This run uses the ASAP7 PDK with modified .lib files. The gates' delay, capacitance and power values were changed, so the results differ from those of the original ASAP7. The other PDK files (.lef, .gds, wire RC) are unchanged.

==> config.mk <==
export PLATFORM = asap7
export DESIGN_NAME = fetch_unit
export DESIGN_NICKNAME = d
export VERILOG_FILES = /design/src/rtl/cpu_pkg.sv /design/src/rtl/fetch_wait_ctr.sv /design/src/rtl/fetch_unit.sv
export SDC_FILE = /design/constraint.sdc
export NUM_CORES = 1
export LEC_CHECK = 0
export BUFFER_PORTS_ARGS = -buffer_cell BUFx2_ASAP7_75t_R
export CORE_UTILIZATION = 43
export CORNER = TC
export CTS_CLUSTER_SIZE = 28
export DETAILED_ROUTE_END_ITERATION = 8
export PLACE_DENSITY_LB_ADDON = 0.2
export SLEW_MARGIN = 20
export SYNTH_ARGS = -nofsm -noshare
export SYNTH_HDL_FRONTEND = slang
export SYNTH_SLANG_ARGS = --single-unit
export TC_NLDM_LIB_FILES = /design/modified/asap7sc7p5t_AO_RVT_TT_nldm_211120.lib /design/modified/asap7sc7p5t_INVBUF_RVT_TT_nldm_220122.lib /design/modified/asap7sc7p5t_OA_RVT_TT_nldm_211120.lib /design/modified/asap7sc7p5t_SIMPLE_RVT_TT_nldm_211120.lib /design/modified/asap7sc7p5t_SEQ_RVT_TT_nldm_220123.lib
==> constraint.sdc <==
# times in ps, capacitances in fF
create_clock -name clk -period 665 [get_ports clk]
set_input_delay 133 -clock clk [delete_from_list [all_inputs] [get_ports clk]]
set_output_delay 133 -clock clk [all_outputs]
set_load 5 [all_outputs]
==> src/rtl/cpu_pkg.sv <==
// cpu_pkg: shared opcodes, instruction field positions, widths and fetch state encoding
package cpu_pkg;
  localparam int PC_W_DEF    = 8;
  localparam int INSTR_W_DEF = 16;
  localparam int OPC_HI = 15;
  localparam int OPC_LO = 12;
  localparam int RD_HI  = 11;
  localparam int RD_LO  = 10;
  localparam int RS_HI  = 9;
  localparam int RS_LO  = 8;
  localparam int IMM_HI = 7;
  localparam int IMM_LO = 0;
  localparam logic [3:0] OP_ADDI = 4'h0;
  localparam logic [3:0] OP_ADD  = 4'h1;
  localparam logic [3:0] OP_SUB  = 4'h2;
  localparam logic [3:0] OP_AND  = 4'h3;
  localparam logic [3:0] OP_OR   = 4'h4;
  localparam logic [3:0] OP_XOR  = 4'h5;
  localparam logic [3:0] OP_SLL  = 4'h6;
  localparam logic [3:0] OP_SRL  = 4'h7;
  localparam logic [3:0] OP_LW   = 4'h8;
  localparam logic [3:0] OP_SW   = 4'h9;
  localparam logic [3:0] OP_LI   = 4'hA;
  localparam logic [3:0] OP_JMP  = 4'hB;
  localparam logic [3:0] OP_BEQ  = 4'hC;
  localparam logic [3:0] OP_HLT  = 4'hD;
  localparam logic [3:0] OP_BNE  = 4'hE;
  localparam logic [3:0] OP_BLT  = 4'hF;
  typedef enum logic {S_IDLE, S_WAIT} fetch_state_e;
endpackage

==> src/rtl/fetch_wait_ctr.sv <==
// fetch_wait_ctr: saturating wait counter, timeout high once the count reaches WAIT_MAX
//   clk/rst  clock, async active-low reset
//   clr      restart count at 0 (wins over en)
//   en       count one waiting cycle
//   timeout  count == WAIT_MAX
module fetch_wait_ctr #(
  parameter int WAIT_MAX = 15
) (
  input  logic clk,
  input  logic rst,
  input  logic clr,
  input  logic en,
  output logic timeout
);
  localparam int CW = $clog2(WAIT_MAX + 1);
  logic [CW-1:0] cnt_q, cnt_d;
  always_comb begin
    cnt_d = clr ? '0 : (en && !timeout) ? cnt_q + CW'(1) : cnt_q;
  end
  always_ff @(posedge clk or negedge rst) begin
    if (!rst) cnt_q <= '0;
    else      cnt_q <= cnt_d;
  end
  assign timeout = cnt_q == CW'(WAIT_MAX);
endmodule

==> src/rtl/fetch_unit.sv <==
// fetch_unit: PC, instruction register and imem request/ready handshake with timeout
//   ir_write/pc_write/branch_taken/jump_en  FSM strobes and PC decision
//   imem_req/imem_addr/imem_rdata/imem_ready  instruction memory handshake
//   pc, opcode/rd/rs/imm  PC and IR fields; instr_valid/fetch_busy/fetch_err  status
module fetch_unit import cpu_pkg::*; #(
  parameter int PC_W     = PC_W_DEF,
  parameter int INSTR_W  = INSTR_W_DEF,
  parameter int WAIT_MAX = 15,
  parameter int RESET_PC = 0
) (
  input  logic               clk,
  input  logic               rst,
  input  logic               ir_write,
  input  logic               pc_write,
  input  logic               branch_taken,
  input  logic               jump_en,
  output logic               imem_req,
  output logic [PC_W-1:0]    imem_addr,
  input  logic [INSTR_W-1:0] imem_rdata,
  input  logic               imem_ready,
  output logic [PC_W-1:0]    pc,
  output logic [3:0]         opcode,
  output logic [1:0]         rd,
  output logic [1:0]         rs,
  output logic [7:0]         imm,
  output logic               instr_valid,
  output logic               fetch_busy,
  output logic               fetch_err
);
  localparam logic [INSTR_W-1:0] HLT_IR = {OP_HLT, {(INSTR_W-4){1'b0}}};
  fetch_state_e       state_q, state_d;
  logic [PC_W-1:0]    pc_q, pc_d, addr_q, addr_d;
  logic [INSTR_W-1:0] ir_q, ir_d;
  logic               busy_q, busy_d, valid_q, valid_d, err_q, err_d;
  logic               start, done, tout, timeout;
  fetch_wait_ctr #(.WAIT_MAX(WAIT_MAX)) u_ctr (
    .clk(clk), .rst(rst), .clr(start), .en(state_q == S_WAIT && !imem_ready), .timeout(timeout)
  );
  always_comb begin
    start   = state_q == S_IDLE && ir_write;
    done    = state_q == S_WAIT && imem_ready;
    tout    = state_q == S_WAIT && !imem_ready && timeout;
    state_d = start ? S_WAIT : (done || tout) ? S_IDLE : state_q;
    addr_d  = start ? pc_q : addr_q;
    busy_d  = start ? 1'b1 : (done || tout) ? 1'b0 : busy_q;
    valid_d = start ? 1'b0 : (done || tout) ? 1'b1 : valid_q;
    ir_d    = done ? imem_rdata : tout ? HLT_IR : ir_q;
    err_d   = err_q | tout;
    pc_d    = !pc_write ? pc_q : (jump_en || branch_taken) ? PC_W'(ir_q[IMM_HI:IMM_LO]) : pc_q + PC_W'(1);
  end
  always_ff @(posedge clk or negedge rst) begin
    if (!rst) begin
      state_q <= S_IDLE;
      pc_q    <= PC_W'(RESET_PC);
      addr_q  <= '0;
      ir_q    <= '0;
      busy_q  <= 1'b0;
      valid_q <= 1'b0;
      err_q   <= 1'b0;
    end else begin
      state_q <= state_d;
      pc_q    <= pc_d;
      addr_q  <= addr_d;
      ir_q    <= ir_d;
      busy_q  <= busy_d;
      valid_q <= valid_d;
      err_q   <= err_d;
    end
  end
  assign imem_req    = busy_q;
  assign fetch_busy  = busy_q;
  assign imem_addr   = addr_q;
  assign pc          = pc_q;
  assign opcode      = ir_q[OPC_HI:OPC_LO];
  assign rd          = ir_q[RD_HI:RD_LO];
  assign rs          = ir_q[RS_HI:RS_LO];
  assign imm         = ir_q[IMM_HI:IMM_LO];
  assign instr_valid = valid_q;
  assign fetch_err   = err_q;
endmodule

==> asap7_excerpts/config.mk <==
# Some lines of asap7/config.mk
# A value set with ?= is a default, which the design's own settings replace.
export DONT_USE_CELLS          = *x1p*_ASAP7* *xp*_ASAP7*
export DONT_USE_CELLS          += SDF* ICG*
export MIN_ROUTING_LAYER       ?= M2
export MIN_CLK_ROUTING_LAYER   ?= M4
export MAX_ROUTING_LAYER       ?= M7
==> asap7_excerpts/tech.lef <==
# Some lines of asap7/lef/asap7_tech_1x_201209.lef
LAYER M2
  TYPE ROUTING ;
  DIRECTION HORIZONTAL ;
  WIDTH 0.018 ;
  PITCH 0.045 0.036 ;
END M2
LAYER M3
  TYPE ROUTING ;
  DIRECTION VERTICAL ;
  PITCH 0.036 ;
  WIDTH 0.018 ;
END M3
LAYER M4
  TYPE ROUTING ;
  DIRECTION HORIZONTAL ;
  PITCH 0.048 ;
  WIDTH 0.024 ;
END M4
LAYER M5
  TYPE ROUTING ;
  DIRECTION VERTICAL ;
  PITCH 0.048 ;
  WIDTH 0.024 ;
END M5
LAYER M6
  TYPE ROUTING ;
  DIRECTION HORIZONTAL ;
  PITCH 0.064 ;
  WIDTH 0.032 ;
END M6
LAYER M7
  TYPE ROUTING ;
  DIRECTION VERTICAL ;
  PITCH 0.064 ;
  WIDTH 0.032 ;
  TYPE ROUTING ;
  DIRECTION VERTICAL ;
END M7
# Some lines of asap7/lef/asap7sc7p5t_28_R_1x_220121a.lef
SITE asap7sc7p5t
  CLASS CORE ;
  SIZE 0.054 BY 0.270 ;
END asap7sc7p5t
==> asap7_excerpts/setRC.tcl <==
# Some lines of asap7/setRC.tcl
# Resistance in kohm and capacitance in fF, per um of wire. Final timing uses extracted values instead.
set_layer_rc -layer M2 -resistance 4.62311E-02 -capacitance 1.84542E-01
set_layer_rc -layer M3 -resistance 3.63251E-02 -capacitance 1.53955E-01
set_layer_rc -layer M4 -resistance 2.03083E-02 -capacitance 1.89434E-01
set_layer_rc -layer M5 -resistance 1.93005E-02 -capacitance 1.71593E-01
set_layer_rc -layer M6 -resistance 1.18619E-02 -capacitance 1.76146E-01
set_layer_rc -layer M7 -resistance 1.25311E-02 -capacitance 1.47030E-01
set_wire_rc -signal -resistance 3.23151E-02 -capacitance 1.73323E-01
set_wire_rc -clock -resistance 5.13971E-02 -capacitance 1.44549E-01
==> asap7_excerpts/modified/cells.lib <==
/* modified .lib (not the original values) */
/* An excerpt, not the whole library; the values are the modified ones that the flow read. Cells:
   for some kinds of gate, the type with the most total area after synthesis of run 1. Some cells of
   the worst setup path after synthesis of run 1 are included. Some of that path's arcs have their
   delay table, with only the index points near the path's slews and loads. Further tables are
   examples, with their first few index points only. All files have the units and conditions of the
   first. Other cells, attributes and tables are omitted. */
/* /design/modified/asap7sc7p5t_AO_RVT_TT_nldm_211120.lib (modified) */
library (asap7sc7p5t_AO_RVT_TT_nldm_211120) {
  delay_model : table_lookup;
  capacitive_load_unit (1,ff);
  leakage_power_unit : "1pW";
  time_unit : "1ps";
  voltage_unit : "1V";
  nom_voltage : 0.7;
  lu_table_template (delay_template_7x7_x1) {
    variable_1 : input_net_transition;
    variable_2 : total_output_net_capacitance;
  }
  power_lut_template (power_template_7x7_x1) {
    variable_1 : input_transition_time;
    variable_2 : total_output_net_capacitance;
  }
  cell (AO32x1_ASAP7_75t_R) {
    area : 0.11664;
    leakage_power () {
      value : 151.064;
    }
    pin (Y) {
      direction : output;
      function : "(A1 * A2 * A3) + (B1 * B2)";
      max_capacitance : 46.08;
      timing () {
        related_pin : "A1";
        timing_sense : positive_unate;
        timing_type : combinational;
        cell_rise (delay_template_7x7_x1) {
          index_1 ("5, 10");
          index_2 ("0.72, 1.44, 2.88");
          values ( \
            "31.735, 36.9984, 46.2201", \
            "33.5897, 38.93, 48.1484" \
          );
        }
      }
      internal_power () {
        related_pin : "B2";
        when : "(!A1 * !A2 * !A3 * B1)";
        rise_power (power_template_7x7_x1) {
          index_1 ("5, 10, 20");
          index_2 ("0.72, 1.44, 2.88");
          values ( \
            "0.181837, 0.188432, 0.195227", \
            "0.17737, 0.183889, 0.190856", \
            "0.170515, 0.175384, 0.180533" \
          );
        }
      }
    }
    pin (A1) {
      direction : input;
      capacitance : 0.427039;
      rise_capacitance : 0.423734;
      fall_capacitance : 0.427039;
    }
    pin (A2) {
      direction : input;
      capacitance : 0.354341;
      rise_capacitance : 0.354341;
      fall_capacitance : 0.351205;
    }
    pin (A3) {
      direction : input;
      capacitance : 0.395528;
      rise_capacitance : 0.395528;
      fall_capacitance : 0.391893;
    }
    pin (B1) {
      direction : input;
      capacitance : 0.376593;
      rise_capacitance : 0.376593;
      fall_capacitance : 0.376581;
    }
    pin (B2) {
      direction : input;
      capacitance : 0.340963;
      rise_capacitance : 0.340963;
      fall_capacitance : 0.336153;
    }
  }
}
/* /design/modified/asap7sc7p5t_INVBUF_RVT_TT_nldm_220122.lib (modified) */
library (asap7sc7p5t_INVBUF_RVT_TT_nldm_211120) {
  lu_table_template (delay_template_7x7_x1) {
    variable_1 : input_net_transition;
    variable_2 : total_output_net_capacitance;
  }
  power_lut_template (power_template_7x7_x1) {
    variable_1 : input_transition_time;
    variable_2 : total_output_net_capacitance;
  }
  cell (BUFx2_ASAP7_75t_R) {
    area : 0.0729;
    leakage_power () {
      value : 278.309;
    }
    pin (Y) {
      direction : output;
      function : "A";
      max_capacitance : 92.16;
      timing () {
        related_pin : "A";
        timing_sense : positive_unate;
        timing_type : combinational;
        cell_rise (delay_template_7x7_x1) {
          index_1 ("10, 20, 40, 80");
          index_2 ("2.88, 5.76, 11.52, 23.04");
          values ( \
            "36.224, 46.2609, 65.0181, 102.231", \
            "41.5894, 51.4022, 70.155, 107.445", \
            "50.5952, 60.5103, 79.3433, 116.537", \
            "62.7354, 72.7224, 91.6567, 128.938" \
          );
        }
      }
    }
    pin (A) {
      direction : input;
      capacitance : 0.454137;
      rise_capacitance : 0.454137;
      fall_capacitance : 0.454095;
    }
  }
  cell (INVx1_ASAP7_75t_R) {
    area : 0.04374;
    leakage_power () {
      value : 107.945;
    }
    pin (Y) {
      direction : output;
      function : "!A";
      max_capacitance : 46.08;
      internal_power () {
        related_pin : "A";
        rise_power (power_template_7x7_x1) {
          index_1 ("5, 10, 20");
          index_2 ("0.72, 1.44, 2.88");
          values ( \
            "0.149538, 0.153451, 0.156094", \
            "0.142972, 0.146663, 0.147793", \
            "0.140669, 0.143002, 0.147641" \
          );
        }
      }
    }
    pin (A) {
      direction : input;
      capacitance : 0.539337;
      rise_capacitance : 0.539337;
      fall_capacitance : 0.539093;
    }
  }
  cell (INVx3_ASAP7_75t_R) {
    area : 0.0729;
    pin (Y) {
      direction : output;
      function : "!A";
      max_capacitance : 92.16;
      timing () {
        related_pin : "A";
        timing_sense : negative_unate;
        timing_type : combinational;
        cell_rise (delay_template_7x7_x1) {
          index_1 ("40, 80");
          index_2 ("2.88, 5.76, 11.52");
          values ( \
            "20.1573, 27.3812, 38.1154", \
            "27.2542, 37.1817, 52.093" \
          );
        }
      }
    }
    pin (A) {
      direction : input;
      capacitance : 1.53717;
      rise_capacitance : 1.53619;
      fall_capacitance : 1.53717;
    }
  }
}
/* /design/modified/asap7sc7p5t_OA_RVT_TT_nldm_211120.lib (modified) */
library (asap7sc7p5t_OA_RVT_TT_nldm_211120) {
  lu_table_template (delay_template_7x7_x1) {
    variable_1 : input_net_transition;
    variable_2 : total_output_net_capacitance;
  }
  cell (OA21x2_ASAP7_75t_R) {
    area : 0.10206;
    leakage_power () {
      value : 457.003;
    }
    pin (Y) {
      direction : output;
      function : "(A1 * B) + (A2 * B)";
      max_capacitance : 92.16;
      timing () {
        related_pin : "A1";
        timing_sense : positive_unate;
        timing_type : combinational;
        cell_rise (delay_template_7x7_x1) {
          index_1 ("5, 10, 20");
          index_2 ("1.44, 2.88, 5.76");
          values ( \
            "29.8696, 35.092, 44.1565", \
            "32.0233, 37.2422, 46.2954", \
            "36.711, 41.8507, 50.9198" \
          );
        }
      }
    }
    pin (A1) {
      direction : input;
      capacitance : 0.571325;
      rise_capacitance : 0.563559;
      fall_capacitance : 0.571325;
    }
    pin (A2) {
      direction : input;
      capacitance : 0.602438;
      rise_capacitance : 0.601442;
      fall_capacitance : 0.602438;
    }
    pin (B) {
      direction : input;
      capacitance : 0.589834;
      rise_capacitance : 0.589834;
      fall_capacitance : 0.582064;
    }
  }
}
/* /design/modified/asap7sc7p5t_SIMPLE_RVT_TT_nldm_211120.lib (modified) */
library (asap7sc7p5t_SIMPLE_RVT_TT_nldm_211120) {
  lu_table_template (delay_template_7x7_x1) {
    variable_1 : input_net_transition;
    variable_2 : total_output_net_capacitance;
  }
  cell (AND2x2_ASAP7_75t_R) {
    area : 0.08748;
    leakage_power () {
      value : 289.087;
    }
    pin (Y) {
      direction : output;
      function : "(A * B)";
      max_capacitance : 92.16;
      timing () {
        related_pin : "A";
        timing_sense : positive_unate;
        timing_type : combinational;
        cell_rise (delay_template_7x7_x1) {
          index_1 ("5, 10, 20");
          index_2 ("1.44, 2.88");
          values ( \
            "18.2481, 21.613", \
            "19.3856, 22.7404", \
            "21.5535, 24.9025" \
          );
        }
      }
    }
    pin (A) {
      direction : input;
      capacitance : 0.352828;
      rise_capacitance : 0.352828;
      fall_capacitance : 0.343175;
    }
    pin (B) {
      direction : input;
      capacitance : 0.384215;
      rise_capacitance : 0.383998;
      fall_capacitance : 0.384215;
    }
  }
  cell (NAND2x1_ASAP7_75t_R) {
    area : 0.08748;
    leakage_power () {
      value : 112.22;
    }
    pin (Y) {
      direction : output;
      function : "(!A) + (!B)";
      max_capacitance : 46.08;
      timing () {
        related_pin : "A";
        timing_sense : negative_unate;
        timing_type : combinational;
        cell_rise (delay_template_7x7_x1) {
          index_1 ("5, 10");
          index_2 ("0.72, 1.44, 2.88");
          values ( \
            "17.226, 22.1466, 31.7438", \
            "20.0735, 25.1556, 34.7209" \
          );
        }
      }
    }
    pin (A) {
      direction : input;
      capacitance : 0.960478;
      rise_capacitance : 0.960478;
      fall_capacitance : 0.925352;
    }
    pin (B) {
      direction : input;
      capacitance : 0.960621;
      rise_capacitance : 0.959178;
      fall_capacitance : 0.960621;
    }
  }
  cell (NOR2x1_ASAP7_75t_R) {
    area : 0.08748;
    leakage_power () {
      value : 122.274;
    }
    pin (Y) {
      direction : output;
      function : "(!A * !B)";
      max_capacitance : 46.08;
      timing () {
        related_pin : "A";
        timing_sense : negative_unate;
        timing_type : combinational;
        cell_rise (delay_template_7x7_x1) {
          index_1 ("5, 10, 20");
          index_2 ("0.72, 1.44");
          values ( \
            "10.5406, 13.727", \
            "12.2483, 15.4599", \
            "14.9596, 18.5332" \
          );
        }
      }
    }
    pin (A) {
      direction : input;
      capacitance : 0.741006;
      rise_capacitance : 0.71317;
      fall_capacitance : 0.741006;
    }
    pin (B) {
      direction : input;
      capacitance : 0.752713;
      rise_capacitance : 0.752713;
      fall_capacitance : 0.750885;
    }
  }
  cell (OR4x1_ASAP7_75t_R) {
    area : 0.10206;
    leakage_power () {
      value : 161.665;
    }
    pin (Y) {
      direction : output;
      function : "(A) + (B) + (C) + (D)";
      max_capacitance : 46.08;
      timing () {
        related_pin : "A";
        timing_sense : positive_unate;
        timing_type : combinational;
        cell_rise (delay_template_7x7_x1) {
          index_1 ("5, 10, 20");
          index_2 ("0.72, 1.44, 2.88");
          values ( \
            "17.5454, 21.5309, 29.1008", \
            "19.7488, 23.7154, 31.2923", \
            "23.5382, 27.5071, 35.0939" \
          );
        }
      }
    }
    pin (A) {
      direction : input;
      capacitance : 0.61406;
      rise_capacitance : 0.61406;
      fall_capacitance : 0.610273;
    }
    pin (B) {
      direction : input;
      capacitance : 0.568411;
      rise_capacitance : 0.557306;
      fall_capacitance : 0.568411;
    }
    pin (C) {
      direction : input;
      capacitance : 0.56421;
      rise_capacitance : 0.55314;
      fall_capacitance : 0.56421;
    }
    pin (D) {
      direction : input;
      capacitance : 0.584249;
      rise_capacitance : 0.571436;
      fall_capacitance : 0.584249;
    }
  }
  cell (TIEHIx1_ASAP7_75t_R) {
    area : 0.04374;
    leakage_power () {
      value : 1.63091;
    }
    pin (H) {
      direction : output;
      function : "1";
    }
  }
}
/* /design/modified/asap7sc7p5t_SEQ_RVT_TT_nldm_220123.lib (modified) */
library (asap7sc7p5t_SEQ_RVT_TT_nldm_220123) {
  lu_table_template (delay_template_7x7) {
    variable_1 : input_net_transition;
    variable_2 : total_output_net_capacitance;
  }
  power_lut_template (passive_power_template_7x1) {
    variable_1 : input_transition_time;
  }
  cell (DFFASRHQNx1_ASAP7_75t_R) {
    area : 0.37908;
    leakage_power () {
      value : 403.977;
    }
    pin (QN) {
      direction : output;
      function : "IQN";
      max_capacitance : 46.08;
      timing () {
        related_pin : "CLK";
        timing_sense : non_unate;
        timing_type : rising_edge;
        cell_fall (delay_template_7x7) {
          index_1 ("5, 10, 20");
          index_2 ("2.88, 5.76");
          values ( \
            "69.9047, 83.8711", \
            "71.7032, 85.6695", \
            "75.1984, 89.1672" \
          );
        }
      }
    }
    pin (CLK) {
      direction : input;
      capacitance : 0.379577;
      rise_capacitance : 0.379577;
      fall_capacitance : 0.378099;
      internal_power () {
        when : "(!D * !RESETN * !SETN * !QN)";
        rise_power (passive_power_template_7x1) {
          index_1 ("5, 10, 20");
          values ( \
            "0.323087, 0.319571, 0.313666" \
          );
        }
      }
    }
    pin (D) {
      direction : input;
      capacitance : 0.460577;
      rise_capacitance : 0.460577;
      fall_capacitance : 0.458179;
    }
    pin (RESETN) {
      direction : input;
      capacitance : 0.606628;
      rise_capacitance : 0.606628;
      fall_capacitance : 0.604606;
    }
    pin (SETN) {
      direction : input;
      capacitance : 0.885149;
      rise_capacitance : 0.883337;
      fall_capacitance : 0.885149;
    }
    ff (IQN,IQNN) {
      clear : "!SETN";
      clocked_on : "CLK";
      next_state : "!D";
      preset : "!RESETN";
    }
  }
}
Results with the modified .lib:
Word-level counts from Yosys, hierarchy flattened --
Cells that the tools add are included.
Word-level totals: flip-flop bits (word level) 39, bits of input ports 23, output and inout port bits 36, logic and storage cells 33
Cells by class: add/subtract/negate cells 2, eq/ne operators 1, muxes and demuxes 9, bitwise operators 2, reduce and logical (&&, ||, !) cells 12
Operators with widths (number):
- $mux W16 | 2
- $add A8 B1 Y8 const B | 1
- $mux W4 | 2
- $mux W8 | 1
- $reduce_bool A2 Y1 | 3
- $logic_and A1 B1 Y1 | 5
- $add A4 B1 Y4 const B | 1
- $eq A4 B4 Y1 const B | 1
- $mux W1 | 4
- $logic_not A1 Y1 | 2
- $logic_or A1 B1 Y1 | 2
- $not A1 Y1 | 1
- $or A1 B1 Y1 | 1

Longest topological paths before layout --
Gate-level depths: netlist of run 1.
word-level depth 6, mapped depth 6, gate-level depth less buffers 4

By module --
Synthesis of run 1 repeated with hierarchy kept, for this count alone.
Unflattened totals: cells, all modules 200, area, all modules 28.227 µm²
By module, submodules not included:
- fetch_unit | instances 1, cells an instance 177, area an instance 25.034 µm², seq. area each 13.268 µm²
- fetch_wait_ctr | instances 1, cells an instance 23, area an instance 3.193 µm², seq. area each 1.516 µm²

Worst setup path after synthesis of run 1 --
OpenSTA, ideal clock, no wires.
path kind reg-to-output, from register, netlist name state_q, to output port imem_req, data arrival time 231.5 ps, data required time 532.0 ps, path slack 300.5 ps, cell stages (with the launch flop) 4, path buffers 2, cell sequence DFFASRHQNx1 -> INVx3 -> BUFx2 -> BUFx2
RTL lines:
- to (decl) | RTL line fetch_unit.sv:17 | output logic imem_req,

The excerpt's cells in the synthesized netlist of run 1 --
Cells by type:
- DFFASRHQNx1 | number 39, area 14.784 µm²
- INVx1 | number 40, area 1.750 µm²
- AO32x1 | number 14, area 1.633 µm²
- OA21x2 | number 13, area 1.327 µm²
- BUFx2 | number 16, area 1.166 µm²
- NAND2x1 | number 10, area 0.875 µm²
- OR4x1 | number 5, area 0.510 µm²
- NOR2x1 | number 5, area 0.437 µm²
- AND2x2 | number 4, area 0.350 µm²
- INVx3 | number 1, area 0.073 µm²
- TIEHIx1 | number 1, area 0.044 µm²
- types not in the excerpt (17) | number 50, area 5.424 µm²
- all cells | number 198, area 28.373 µm²

Cell delays on the worst setup path before layout of run 1 --
OpenSTA, ideal clock, no wires.
Start of the path: path kind reg-to-output, launch clock arrival 0.0 ps
Arcs:
- DFFASRHQNx1 | pins CLK -> QN, transitions rise -> fall, input slew 0.0 ps, fanout 5, load capacitance 4.07 fF, arc delay 73.9 ps
- INVx3 | pins A -> Y, transitions fall -> rise, input slew 47.5 ps, fanout 7, load capacitance 3.86 fF, arc delay 24.1 ps
- BUFx2 | pins A -> Y, transitions rise -> rise, input slew 27.5 ps, fanout 11, load capacitance 9.20 fF, arc delay 66.0 ps
- BUFx2 | pins A -> Y, transitions rise -> rise, input slew 71.5 ps, fanout 1, load capacitance 5.00 fF, arc delay 67.5 ps
At the end point: data arrival time 231.5 ps, data required time 532.0 ps, path slack 300.5 ps

Results with the modified .lib:
==> results of run 1 <==
==> cells in the mapped netlist, drive strengths merged (2+ instances only) <==
| cell type | number | area [µm²] |
|---|---|---|
| OR4 | 5 | 0.510 |
| OAI21 | 2 | 0.233 |
| BUF | 26 | 2.19 |
| AO32 | 14 | 1.63 |
| NOR2 | 5 | 0.437 |
| OR3 | 4 | 0.350 |
| AOI21 | 2 | 0.233 |
| AND3 | 3 | 0.262 |
| AOI22 | 3 | 0.437 |
| INV | 42 | 1.88 |
| NAND2 | 10 | 0.875 |
| AO21 | 10 | 0.875 |
| OA21 | 13 | 1.33 |
| OAI22 | 3 | 0.437 |
| AND2 | 4 | 0.350 |
| AOI211 | 2 | 0.350 |
| AO22 | 4 | 0.539 |
| OR2 | 2 | 0.175 |
| DFFASRHQN | 39 | 14.8 |
| OA211 | 3 | 0.350 |
==> cell type report <==
type / count / area (µm²) / share of cell area
Clock buffer: 7 / 0.510 / 0.0147
Clock inverter: 1 / 0.0583 / 0.00168
Sequential cell: 39 / 14.8 / 0.426
Multi-Input combinational cell: 90 / 9.48 / 0.273
Inverter: 42 / 1.88 / 0.0542
Tap cell: 58 / 1.69 / 0.0487
Timing Repair Buffer: 60 / 4.61 / 0.133
Tie cell: 39 / 1.71 / 0.0491
==> cells by family after synthesis <==
group / share of synthesized area
AOI/OAI and AO/OA: 0.226
and+or+nand+nor: 0.108
other: 0.00154
buffers and inverters: 0.143
DFF: 0.521
==> sequential cells by signal (all words and copies together) (netlist names) <==
name,flops
pc,8
imem_addr,8
ir_q,16
state_q,1
fetch_err,1
instr_valid,1
u_ctr.cnt_q,4
==> power breakdown <==
part | leakage, nW | total [mW] | internal (mW) | switching (mW)
Sequential | 9.38 | 0.113 | 0.0991 | 0.0136
Combinational | 25.4 | 0.115 | 0.0587 | 0.0567
Clock | 1.08 | 0.0362 | 0.0175 | 0.0186
Total | 35.9 | 0.264 | 0.175 | 0.0889
==> critical path, cell delays in order, from the launching register on <==
cell	delay, ps
DFFASRHQNx1	89
INVx3	39
BUFx2	62
==> worst paths after layout <==
| path | start | endpoint | slack [ps] | cells after the start |
|---|---|---|---|---|
| min in group clk | ir_q[12] | ir_q[12] | 64 | 1 |
| setup / recovery | state_q | imem_req | 255 | 2 |
| setup reg to reg | pc[0] | pc[7] | 343 | 4 |
| hold reg to reg | ir_q[12] | ir_q[12] | 64 | 1 |
| max in group asynchronous | rst | imem_addr[6] | 479 | 3 |
| hold / removal | rst | ir_q[12] | 45 | 1 |
==> per-stage QoR <==
step	power, mW	worst slack, ps
3_5_place_dp	0.231	286
2_1_floorplan	0.212	300
3_3_place_gp	0.230	286
4_1_cts	0.265	251
5_1_grt	0.273	241
6_report	0.264	255
==> layer usage <==
metal,global-route usage,vias to the layer above
M3,0.124,111
M6,0,0
M2,0.133,1073
M4,0.0361,39
M7,0,-
M1,-,761
M5,0.0347,0
==> summary.txt, run 1 <==
Finish
  – Filler Cell Count: 375
  – Non-Filler Instances: 336
  – Final instance area: 34.7 µm²
  – Layout area overhead: 22.4%
  – Commonest non-fill, non-tap cell in the layout: BUFx2
  – Most frequent cells in the layout: BUFx2, INVx1, DFFASRHQNx1, TIEHIx1, AO32x1
  – Ant diodes: 0
  – Final nets: 300
  – Layout cell share with drive strength beyond 1: 0.335
  – Final Util: 0.551

Die
  – Total die area: 102 µm²
  – # rows: 29
  – Die width: 10.1 µm
  – I/O pin count: 59
  – Die extent in y: 10.1 µm
  – Core Footprint: 63.0 µm²
  – Initial core utilization: 0.450

CTS
  – Clk slew on worst S/H paths: 49 ps
  – CTS buffer count: 5
  – Root Buffer: BUFx2
  – Setup bufs post-CTS: 0
  – Worst skew pair latency: 86 ps
  – CTS tree: built
  – Clock sinks: 39
  – Hold_buf cts: 0
  – Longest Clk Path Bufs: 2
  – CTS resizes: 0
  – Htree depth: 2

Timing
  – Pins Over Slew Limit: 0
  – Worst slew pin tran: 148 ps
  – Final hold violations: 0
  – Final Critical Period: 410 ps
  – Final Cycle Share: 0.616
  – Final setup vio count: 0
  – Setup TNS: 0 ps
  – WHS: 45.5 ps
  – Headroom to the max-slew limit: 0.538
  – RSZ-0062 raised after global routing: false
  – Clock Skew: 8.05 ps
  – Highest Clock Rate: 2440 MHz

Detailed routing
  – M4 wire length: 58 µm
  – M2 wire length: 182 µm
  – Top layer in use: M5
  – Via density: 5.90
  – Wire per inst: 1.56 µm
  – DR vias: 1984
  – Post-Route WL: 524 µm
  – Final ANT Viol Nets: 0
  – DRT Pass-1 Iters: 2
  – DR iter-0 viols: 56
  – # DRC: 0
  – Wire length on M3: 247 µm

Worst setup path
  – Critical path data required time: 532 ps
  – Startpoint Class: flip-flop
  – Worst setup path class: flip-flop to primary output
  – CP Max Fanout: 17
  – Data arrival time of the worst path: 277 ps
  – Kind of end point of the critical path: primary output

Synthesis
  – Mapped cell area: 28.4 µm²
  – Synth cell types: 28
  – #FFs+latches synth: 39
  – Synth Flop Type: DFFASRHQNx1
  – Post-synthesis async set-or-reset flop share: 1.00
  – Ys Warns: 1
  – Syn Inst Count: 198
  – Synth Area per Inst: 0.143 µm²
  – Register area share after synthesis: 0.521

Outcome
  – Status: finished, final reports clean

GRT
  – Total global-route track usage: 0.0662
  – Largest net degree at the start of global routing: 40
  – First-pass GRT wire length: 845 µm
  – Number of global-route vias before repair: 1920
  – Total gr overflow: 0

Placed design
  – Port bufs: 58
  – Post-DP HPWL: 393 µm
  – Placer Congestion: 0.523
  – Inst Count DP: 326
  – Area after DPL: 33.8 µm²

Power
  – Power per standard cell area: 7610 nW/µm²
  – Maximum VDD drop: 0.00143 V
  – Static Leak: 35.9 nW

Hold path
  – Worst min-delay path class: primary input to asynchronous set/reset pin

Job
  – Max Cap Viol: 0
Power figures use the tool's default switching activity.
==> run 2, diff against run 1 <==
==> constraint.sdc (replaced) <==
# times in ps, capacitances in fF
create_clock -name clk -period 343 [get_ports clk]
set_input_delay 68.6 -clock clk [delete_from_list [all_inputs] [get_ports clk]]
set_output_delay 68.6 -clock clk [all_outputs]
set_load 5 [all_outputs]
Results with the modified .lib:
==> run 2 against run 1 <==
Effect of this change: first-iteration DRC count is 16% lower; clock power is 130% higher; register-to-register slack worse by 330 ps; utilization is 3.1 points higher; via count is 3.7% higher; sequential cell count stayed put; global-route usage is 0.42 points higher; clock-buffer cell count is 1 lower; critical path type is now flip-flop to flip-flop; highest routed layer unchanged.
==> summary.txt, run 2 (synthesis gave the netlist of run 1 again) <==
Hold path
  – Hold Crit Start: imem_rdata[14]
  – Worst min-delay path class: primary input to flip-flop

Worst setup path
  – R2r setup slk: 16 ps
  – Critical Path Source: pc[2]
  – Critical path data required time: 413 ps
  – Critical path destination: pc[7]
  – Kind of end point of the critical path: flip-flop
  – Reg2Reg Launch Point: pc[2]
  – Worst setup path class: flip-flop to flip-flop
  – Startpoint Class: flip-flop
  – CP Max Fanout: 5
  – R2R depth: 5
  – Data arrival time of the worst path: 397 ps
  – Worst r2r dst: pc[7]

Detailed routing
  – DRT Pass-1 Iters: 2
  – DR vias: 2057
  – M2 wire length: 192 µm
  – Post-Route WL: 567 µm
  – Via density: 5.83
  – Final ANT Viol Nets: 0
  – # DRC: 0
  – Wire length on M3: 287 µm
  – DR iter-0 viols: 47
  – Wire per inst: 1.61 µm
  – M4 wire length: 58 µm

Job
  – Max Cap Viol: 0

Timing
  – Final Critical Period: 327 ps
  – RSZ-0062 raised after global routing: false
  – Setup ws final: 15.6 ps
  – Final Cycle Share: 0.954
  – Final hold violations: 0
  – Setup TNS: 0 ps
  – Highest Clock Rate: 3050 MHz
  – Headroom to the max-slew limit: 0.547
  – Clock Skew: 6.73 ps
  – Final setup vio count: 0
  – Worst slew pin tran: 145 ps
  – Pins Over Slew Limit: 0

CTS
  – CTS buffer count: 5
  – Root Buffer: BUFx2
  – CTS tree: built
  – Htree depth: 2
  – Clock sinks: 39
  – Longest Clk Path Bufs: 2
  – Clk slew on worst S/H paths: 54 ps
  – Worst skew pair latency: 87 ps

Finish
  – Max reg flops: 16
  – Final nets: 317
  – Ant diodes: 0
  – Commonest non-fill, non-tap cell in the layout: BUFx2
  – Layout area overhead: 29.2%
  – Layout cell share with drive strength beyond 1: 0.383
  – Top reg by flops: ir_q
  – Most frequent cells in the layout: BUFx2, DFFASRHQNx1, TIEHIx1, INVx1, BUFx3

Power
  – Maximum VDD drop: 0.00307 V
  – Switch share: 0.317
  – Combinational share of power: 0.494
  – Sw Pwr: 0.184 mW
  – Final Power: 0.581 mW
  – Power per standard cell area: 15800 nW/µm²
  – Int Pwr: 0.397 mW
  – Power share of the sequential group: 0.365
  – Static Leak: 41.7 nW
  – Clock power share: 0.141

Die
  – Core Footprint: 63.0 µm²
  – Initial core utilization: 0.450
  – Die extent in y: 10.1 µm
  – # rows: 29
  – I/O pin count: 59
  – Total die area: 102 µm²
  – Die width: 10.1 µm

Placed design
  – Port bufs: 58
  – Setup WS pre-CTS: 46.0 ps
  – Post-DP HPWL: 418 µm
  – Placer Congestion: 0.550

GRT
  – Largest net degree at the start of global routing: 40
  – First-pass GRT wire length: 900 µm
  – Total global-route track usage: 0.0704
  – Number of global-route vias before repair: 1981
  – Total gr overflow: 0

Outcome
  – Status: finished, final reports clean
## run 2: changes by cell type in the layout (fill, tap and decap cells not counted), sizes merged
cell  delta
BUF     +16
INV      +1
## run 2: timing repair
action | 4_1_cts | 5_1_grt
hold buffers | 0 | 1
setup buffers | 3 | 9
endpoints found under the setup margin | 5 | 6
gates resized for setup | 7 | 9
endpoints found under the hold margin | 0 | 12
## run 2: final cells by class
cell class	instances	area, µm²
clock buffers	6	0.539
clock inverters	2	0.131
fillers	371	26.3
inverters	42	1.92
multi-input cells	90	9.48
flip-flops and latches	39	14.8
well taps	58	1.69
tie cells	39	1.71
repair buffers	77	6.42
## run 2: how the worst min path moves through the flow
stage / to / slack [ps] / cells past startpoint
after CTS: ir_q[14] / 4 / 3
after global routing: ir_q[14] / 0.3 / 3
after global placement: instr_valid / 65 / 1
final: ir_q[14] / 6 / 3
after floorplan: fetch_err / 47 / 0
after detailed placement: instr_valid / 66 / 1
## run 2: worst max-delay path, stage by stage (launching register included)
cell and delay, ps:
DFFASRHQNx1 79, BUFx3 42, OR4x1 63, OR4x1 63
OAI22x1 24, AO22x2 38
## run 2: per-stage QoR
| stage | cell area [µm²] | util | std cells | hold slack (ps) |
|---|---|---|---|---|
| after global routing | 36.7 | 0.582 | 353 | 0.281 |
| after floorplan | 30.0 | - | 236 | 46.6 |
| after CTS | 35.3 | 0.560 | 341 | 3.88 |
| after detailed placement | 34.1 | 0.542 | 330 | 65.8 |
| final | 36.7 | 0.582 | 353 | 5.66 |
| after global placement | 34.1 | 0.542 | 330 | 64.9 |
## run 2: power by group through the flow
| stage | Combinational [mW] | Clock [mW] | Sequential, mW |
|---|---|---|---|
| floorplan | 0.200 | 0 | 0.212 |
| global placement | 0.238 | 0 | 0.217 |
| detailed placement | 0.239 | 0 | 0.218 |
| CTS | 0.256 | 0.0827 | 0.212 |
| global route | 0.296 | 0.0865 | 0.214 |
| finish | 0.287 | 0.0821 | 0.212 |
## run 2: routing by layer
metal	part of all wire	track usage
M2	0.34	0.140
M3	0.51	0.142
M4	0.10	0.0373
M5	0.049	0.0270
M6	0	0
M7	0	0
==> run 3, diff against run 2 <==
--- a/config.mk
+++ b/config.mk
@@ -6,7 +6,9 @@
 export NUM_CORES = 1
 export LEC_CHECK = 0
 export BUFFER_PORTS_ARGS = -buffer_cell BUFx2_ASAP7_75t_R
-export CORE_UTILIZATION = 43
+export CELL_PAD_IN_SITES_DETAIL_PLACEMENT = 0
+export CELL_PAD_IN_SITES_GLOBAL_PLACEMENT = 2
+export CORE_UTILIZATION = 31
 export CORNER = TC
 export CTS_CLUSTER_SIZE = 28
 export DETAILED_ROUTE_END_ITERATION = 8
Results with the modified .lib:
==> run 3 against run 2 <==
Effect of this change: highest routed layer unchanged; worst setup slack got worse by 1.7 ps; worst hold slack improved by 0.071 ps; sequential cell count did not move; cell count rose by 1.7%; clock skew fell by 0.15 ps.
==> summary.txt, run 3 (synthesis gave the netlist of run 1 again) <==
CTS
  – Clk slew on worst S/H paths: 55 ps
  – Clock sinks: 39
  – Htree depth: 2
  – Root Buffer: BUFx2
  – Worst skew pair latency: 87 ps
  – CTS buffer count: 5
  – CTS tree: built
  – Longest Clk Path Bufs: 2

GRT
  – Total global-route track usage: 0.0564
  – Largest net degree at the start of global routing: 40
  – Number of global-route vias before repair: 1950
  – Total gr overflow: 0
  – First-pass GRT wire length: 949 µm

Placed design
  – Port bufs: 58
  – Post-DP HPWL: 437 µm
  – Setup WS pre-CTS: 43.2 ps
  – Placer Congestion: 0.516

Worst setup path
  – Critical path's slowest cell: DFFASRHQNx1
  – Worst path bufs/invs: 3
  – Slowest cell delay on critical path: 77 ps
  – R2r setup slk: 17 ps
  – Critical Path Source: pc[0]
  – CP cell instances: BUFx6f, INVx2, BUFx6f
  – Kind of end point of the critical path: primary output
  – Worst r2r dst: pc[7]
  – Most frequent CP cell: BUFx6f
  – Worst setup path class: flip-flop to primary output
  – Startpoint Class: flip-flop
  – Critical path data required time: 274 ps
  – Reg2Reg Launch Point: pc[1]
  – Data arrival time of the worst path: 260 ps
  – R2R depth: 5
  – CP Max Fanout: 7
  – Largest delay share family, worst path: buffers and inverters

Power
  – Combinational share of power: 0.462
  – Power share of the sequential group: 0.363
  – Final Power: 0.581 mW
  – Sw Pwr: 0.182 mW
  – Power per standard cell area: 15900 nW/µm²
  – Int Pwr: 0.399 mW
  – Static Leak: 40.2 nW
  – Clock power share: 0.175
  – Maximum VDD drop: 0.00304 V
  – Switch share: 0.312

Finish
  – Top reg by flops: ir_q
  – Layout cell share with drive strength beyond 1: 0.367
  – Layout area overhead: 28.5%
  – Final Util: 0.406
  – Final nets: 311
  – Most frequent cells in the layout: BUFx2, DFFASRHQNx1, TIEHIx1, INVx1, AO32x1
  – Commonest non-fill, non-tap cell in the layout: BUFx2
  – Ant diodes: 0
  – Max reg flops: 16

Timing
  – Final setup vio count: 0
  – Highest Clock Rate: 3040 MHz
  – Final hold violations: 0
  – Final Critical Period: 329 ps
  – Clock Skew: 6.58 ps
  – Pins Over Slew Limit: 0
  – Worst slew pin tran: 177 ps
  – Headroom to the max-slew limit: 0.447
  – WHS: 5.73 ps
  – RSZ-0062 raised after global routing: false
  – Final Cycle Share: 0.959
  – Setup ws final: 14.0 ps
  – Setup TNS: 0 ps

Detailed routing
  – # DRC: 0
  – DR iter-0 viols: 43
  – Wire length on M3: 279 µm
  – DRT Pass-1 Iters: 2
  – DR vias: 2048
  – Final ANT Viol Nets: 0
  – Top layer in use: M5
  – M2 wire length: 233 µm
  – Via density: 5.70
  – Wire per inst: 1.68 µm
  – M4 wire length: 59 µm
  – Post-Route WL: 602 µm

Die
  – Core Footprint: 89.8 µm²
  – # rows: 35
  – Die extent in y: 11.6 µm
  – Die width: 11.6 µm
  – I/O pin count: 59
  – Initial core utilization: 0.316
  – Total die area: 134 µm²

Hold path
  – Worst min-delay path class: primary input to asynchronous set/reset pin

Job
  – Max Cap Viol: 0

Outcome
  – Status: finished, final reports clean
==> run 3: cell count changes in the layout (fill, tap and decap cells not counted), sizes merged <==
cell | before | now
INV | 44 | 43
BUF | 83 | 78
==> run 3: final cells by class <==
cell class	count	area, µm²
multi-input cells	90	9.48
well taps	70	2.04
inverters	42	1.91
repair buffers	71	5.72
tie cells	39	1.71
clock buffers	7	0.758
clock inverters	1	0.0583
flip-flops and latches	39	14.8
fillers	519	53.4
==> run 3: how the worst max path moves through the flow <==
stage	endpoint	slack [ps]	cells past startpoint
3_3_place_gp	ir_q[5]	46	4
6_report	pc[0]	14	3
4_1_cts	pc[2]	0.4	3
5_1_grt	imem_req	0.2	2
2_1_floorplan	ir_q[7]	31	6
3_5_place_dp	ir_q[10]	43	4
==> run 3: worst register-to-register path, delay by kind of cell (launching register included) <==
| family | cells | stage delay, ps |
|---|---|---|
| buffers and inverters | 1 | 41 |
| flip-flops | 1 | 77 |
| AO/OA/AOI/OAI | 2 | 63 |
| AND/OR/NAND/NOR | 2 | 130 |
==> run 3: timing repair <==
item / in CTS / in global routing
pin swaps: 0 / 0
setup buffers: 2 / 5
gates resized for setup: 8 / 5
hold buffers: 0 / 2
endpoints found under the hold margin: 0 / 2
setup endpoints to repair: 5 / 5
==> run 3: routing by layer <==
metal,GRT usage,up-vias
M2,0.121,1120
M3,0.106,113
M5,0.0222,0
M6,0,0
M1,-,783
M4,0.0288,32
M7,0,-
==> run 3: power groups by stage <==
stage / combinational, mW / clock (mW) / sequential [mW]
detailed placement: 0.241 / 0 / 0.218
global route: 0.279 / 0.107 / 0.214
global placement: 0.240 / 0 / 0.217
floorplan: 0.200 / 0 / 0.212
CTS: 0.256 / 0.104 / 0.212
finish: 0.269 / 0.101 / 0.211
==> run 3: per-stage QoR <==
step           instances  area [µm²]
3_5_place_dp         342        34.5
3_3_place_gp         342        34.5
2_1_floorplan        236        30.0
5_1_grt              359        36.5
6_report             359        36.5
4_1_cts              352        35.7
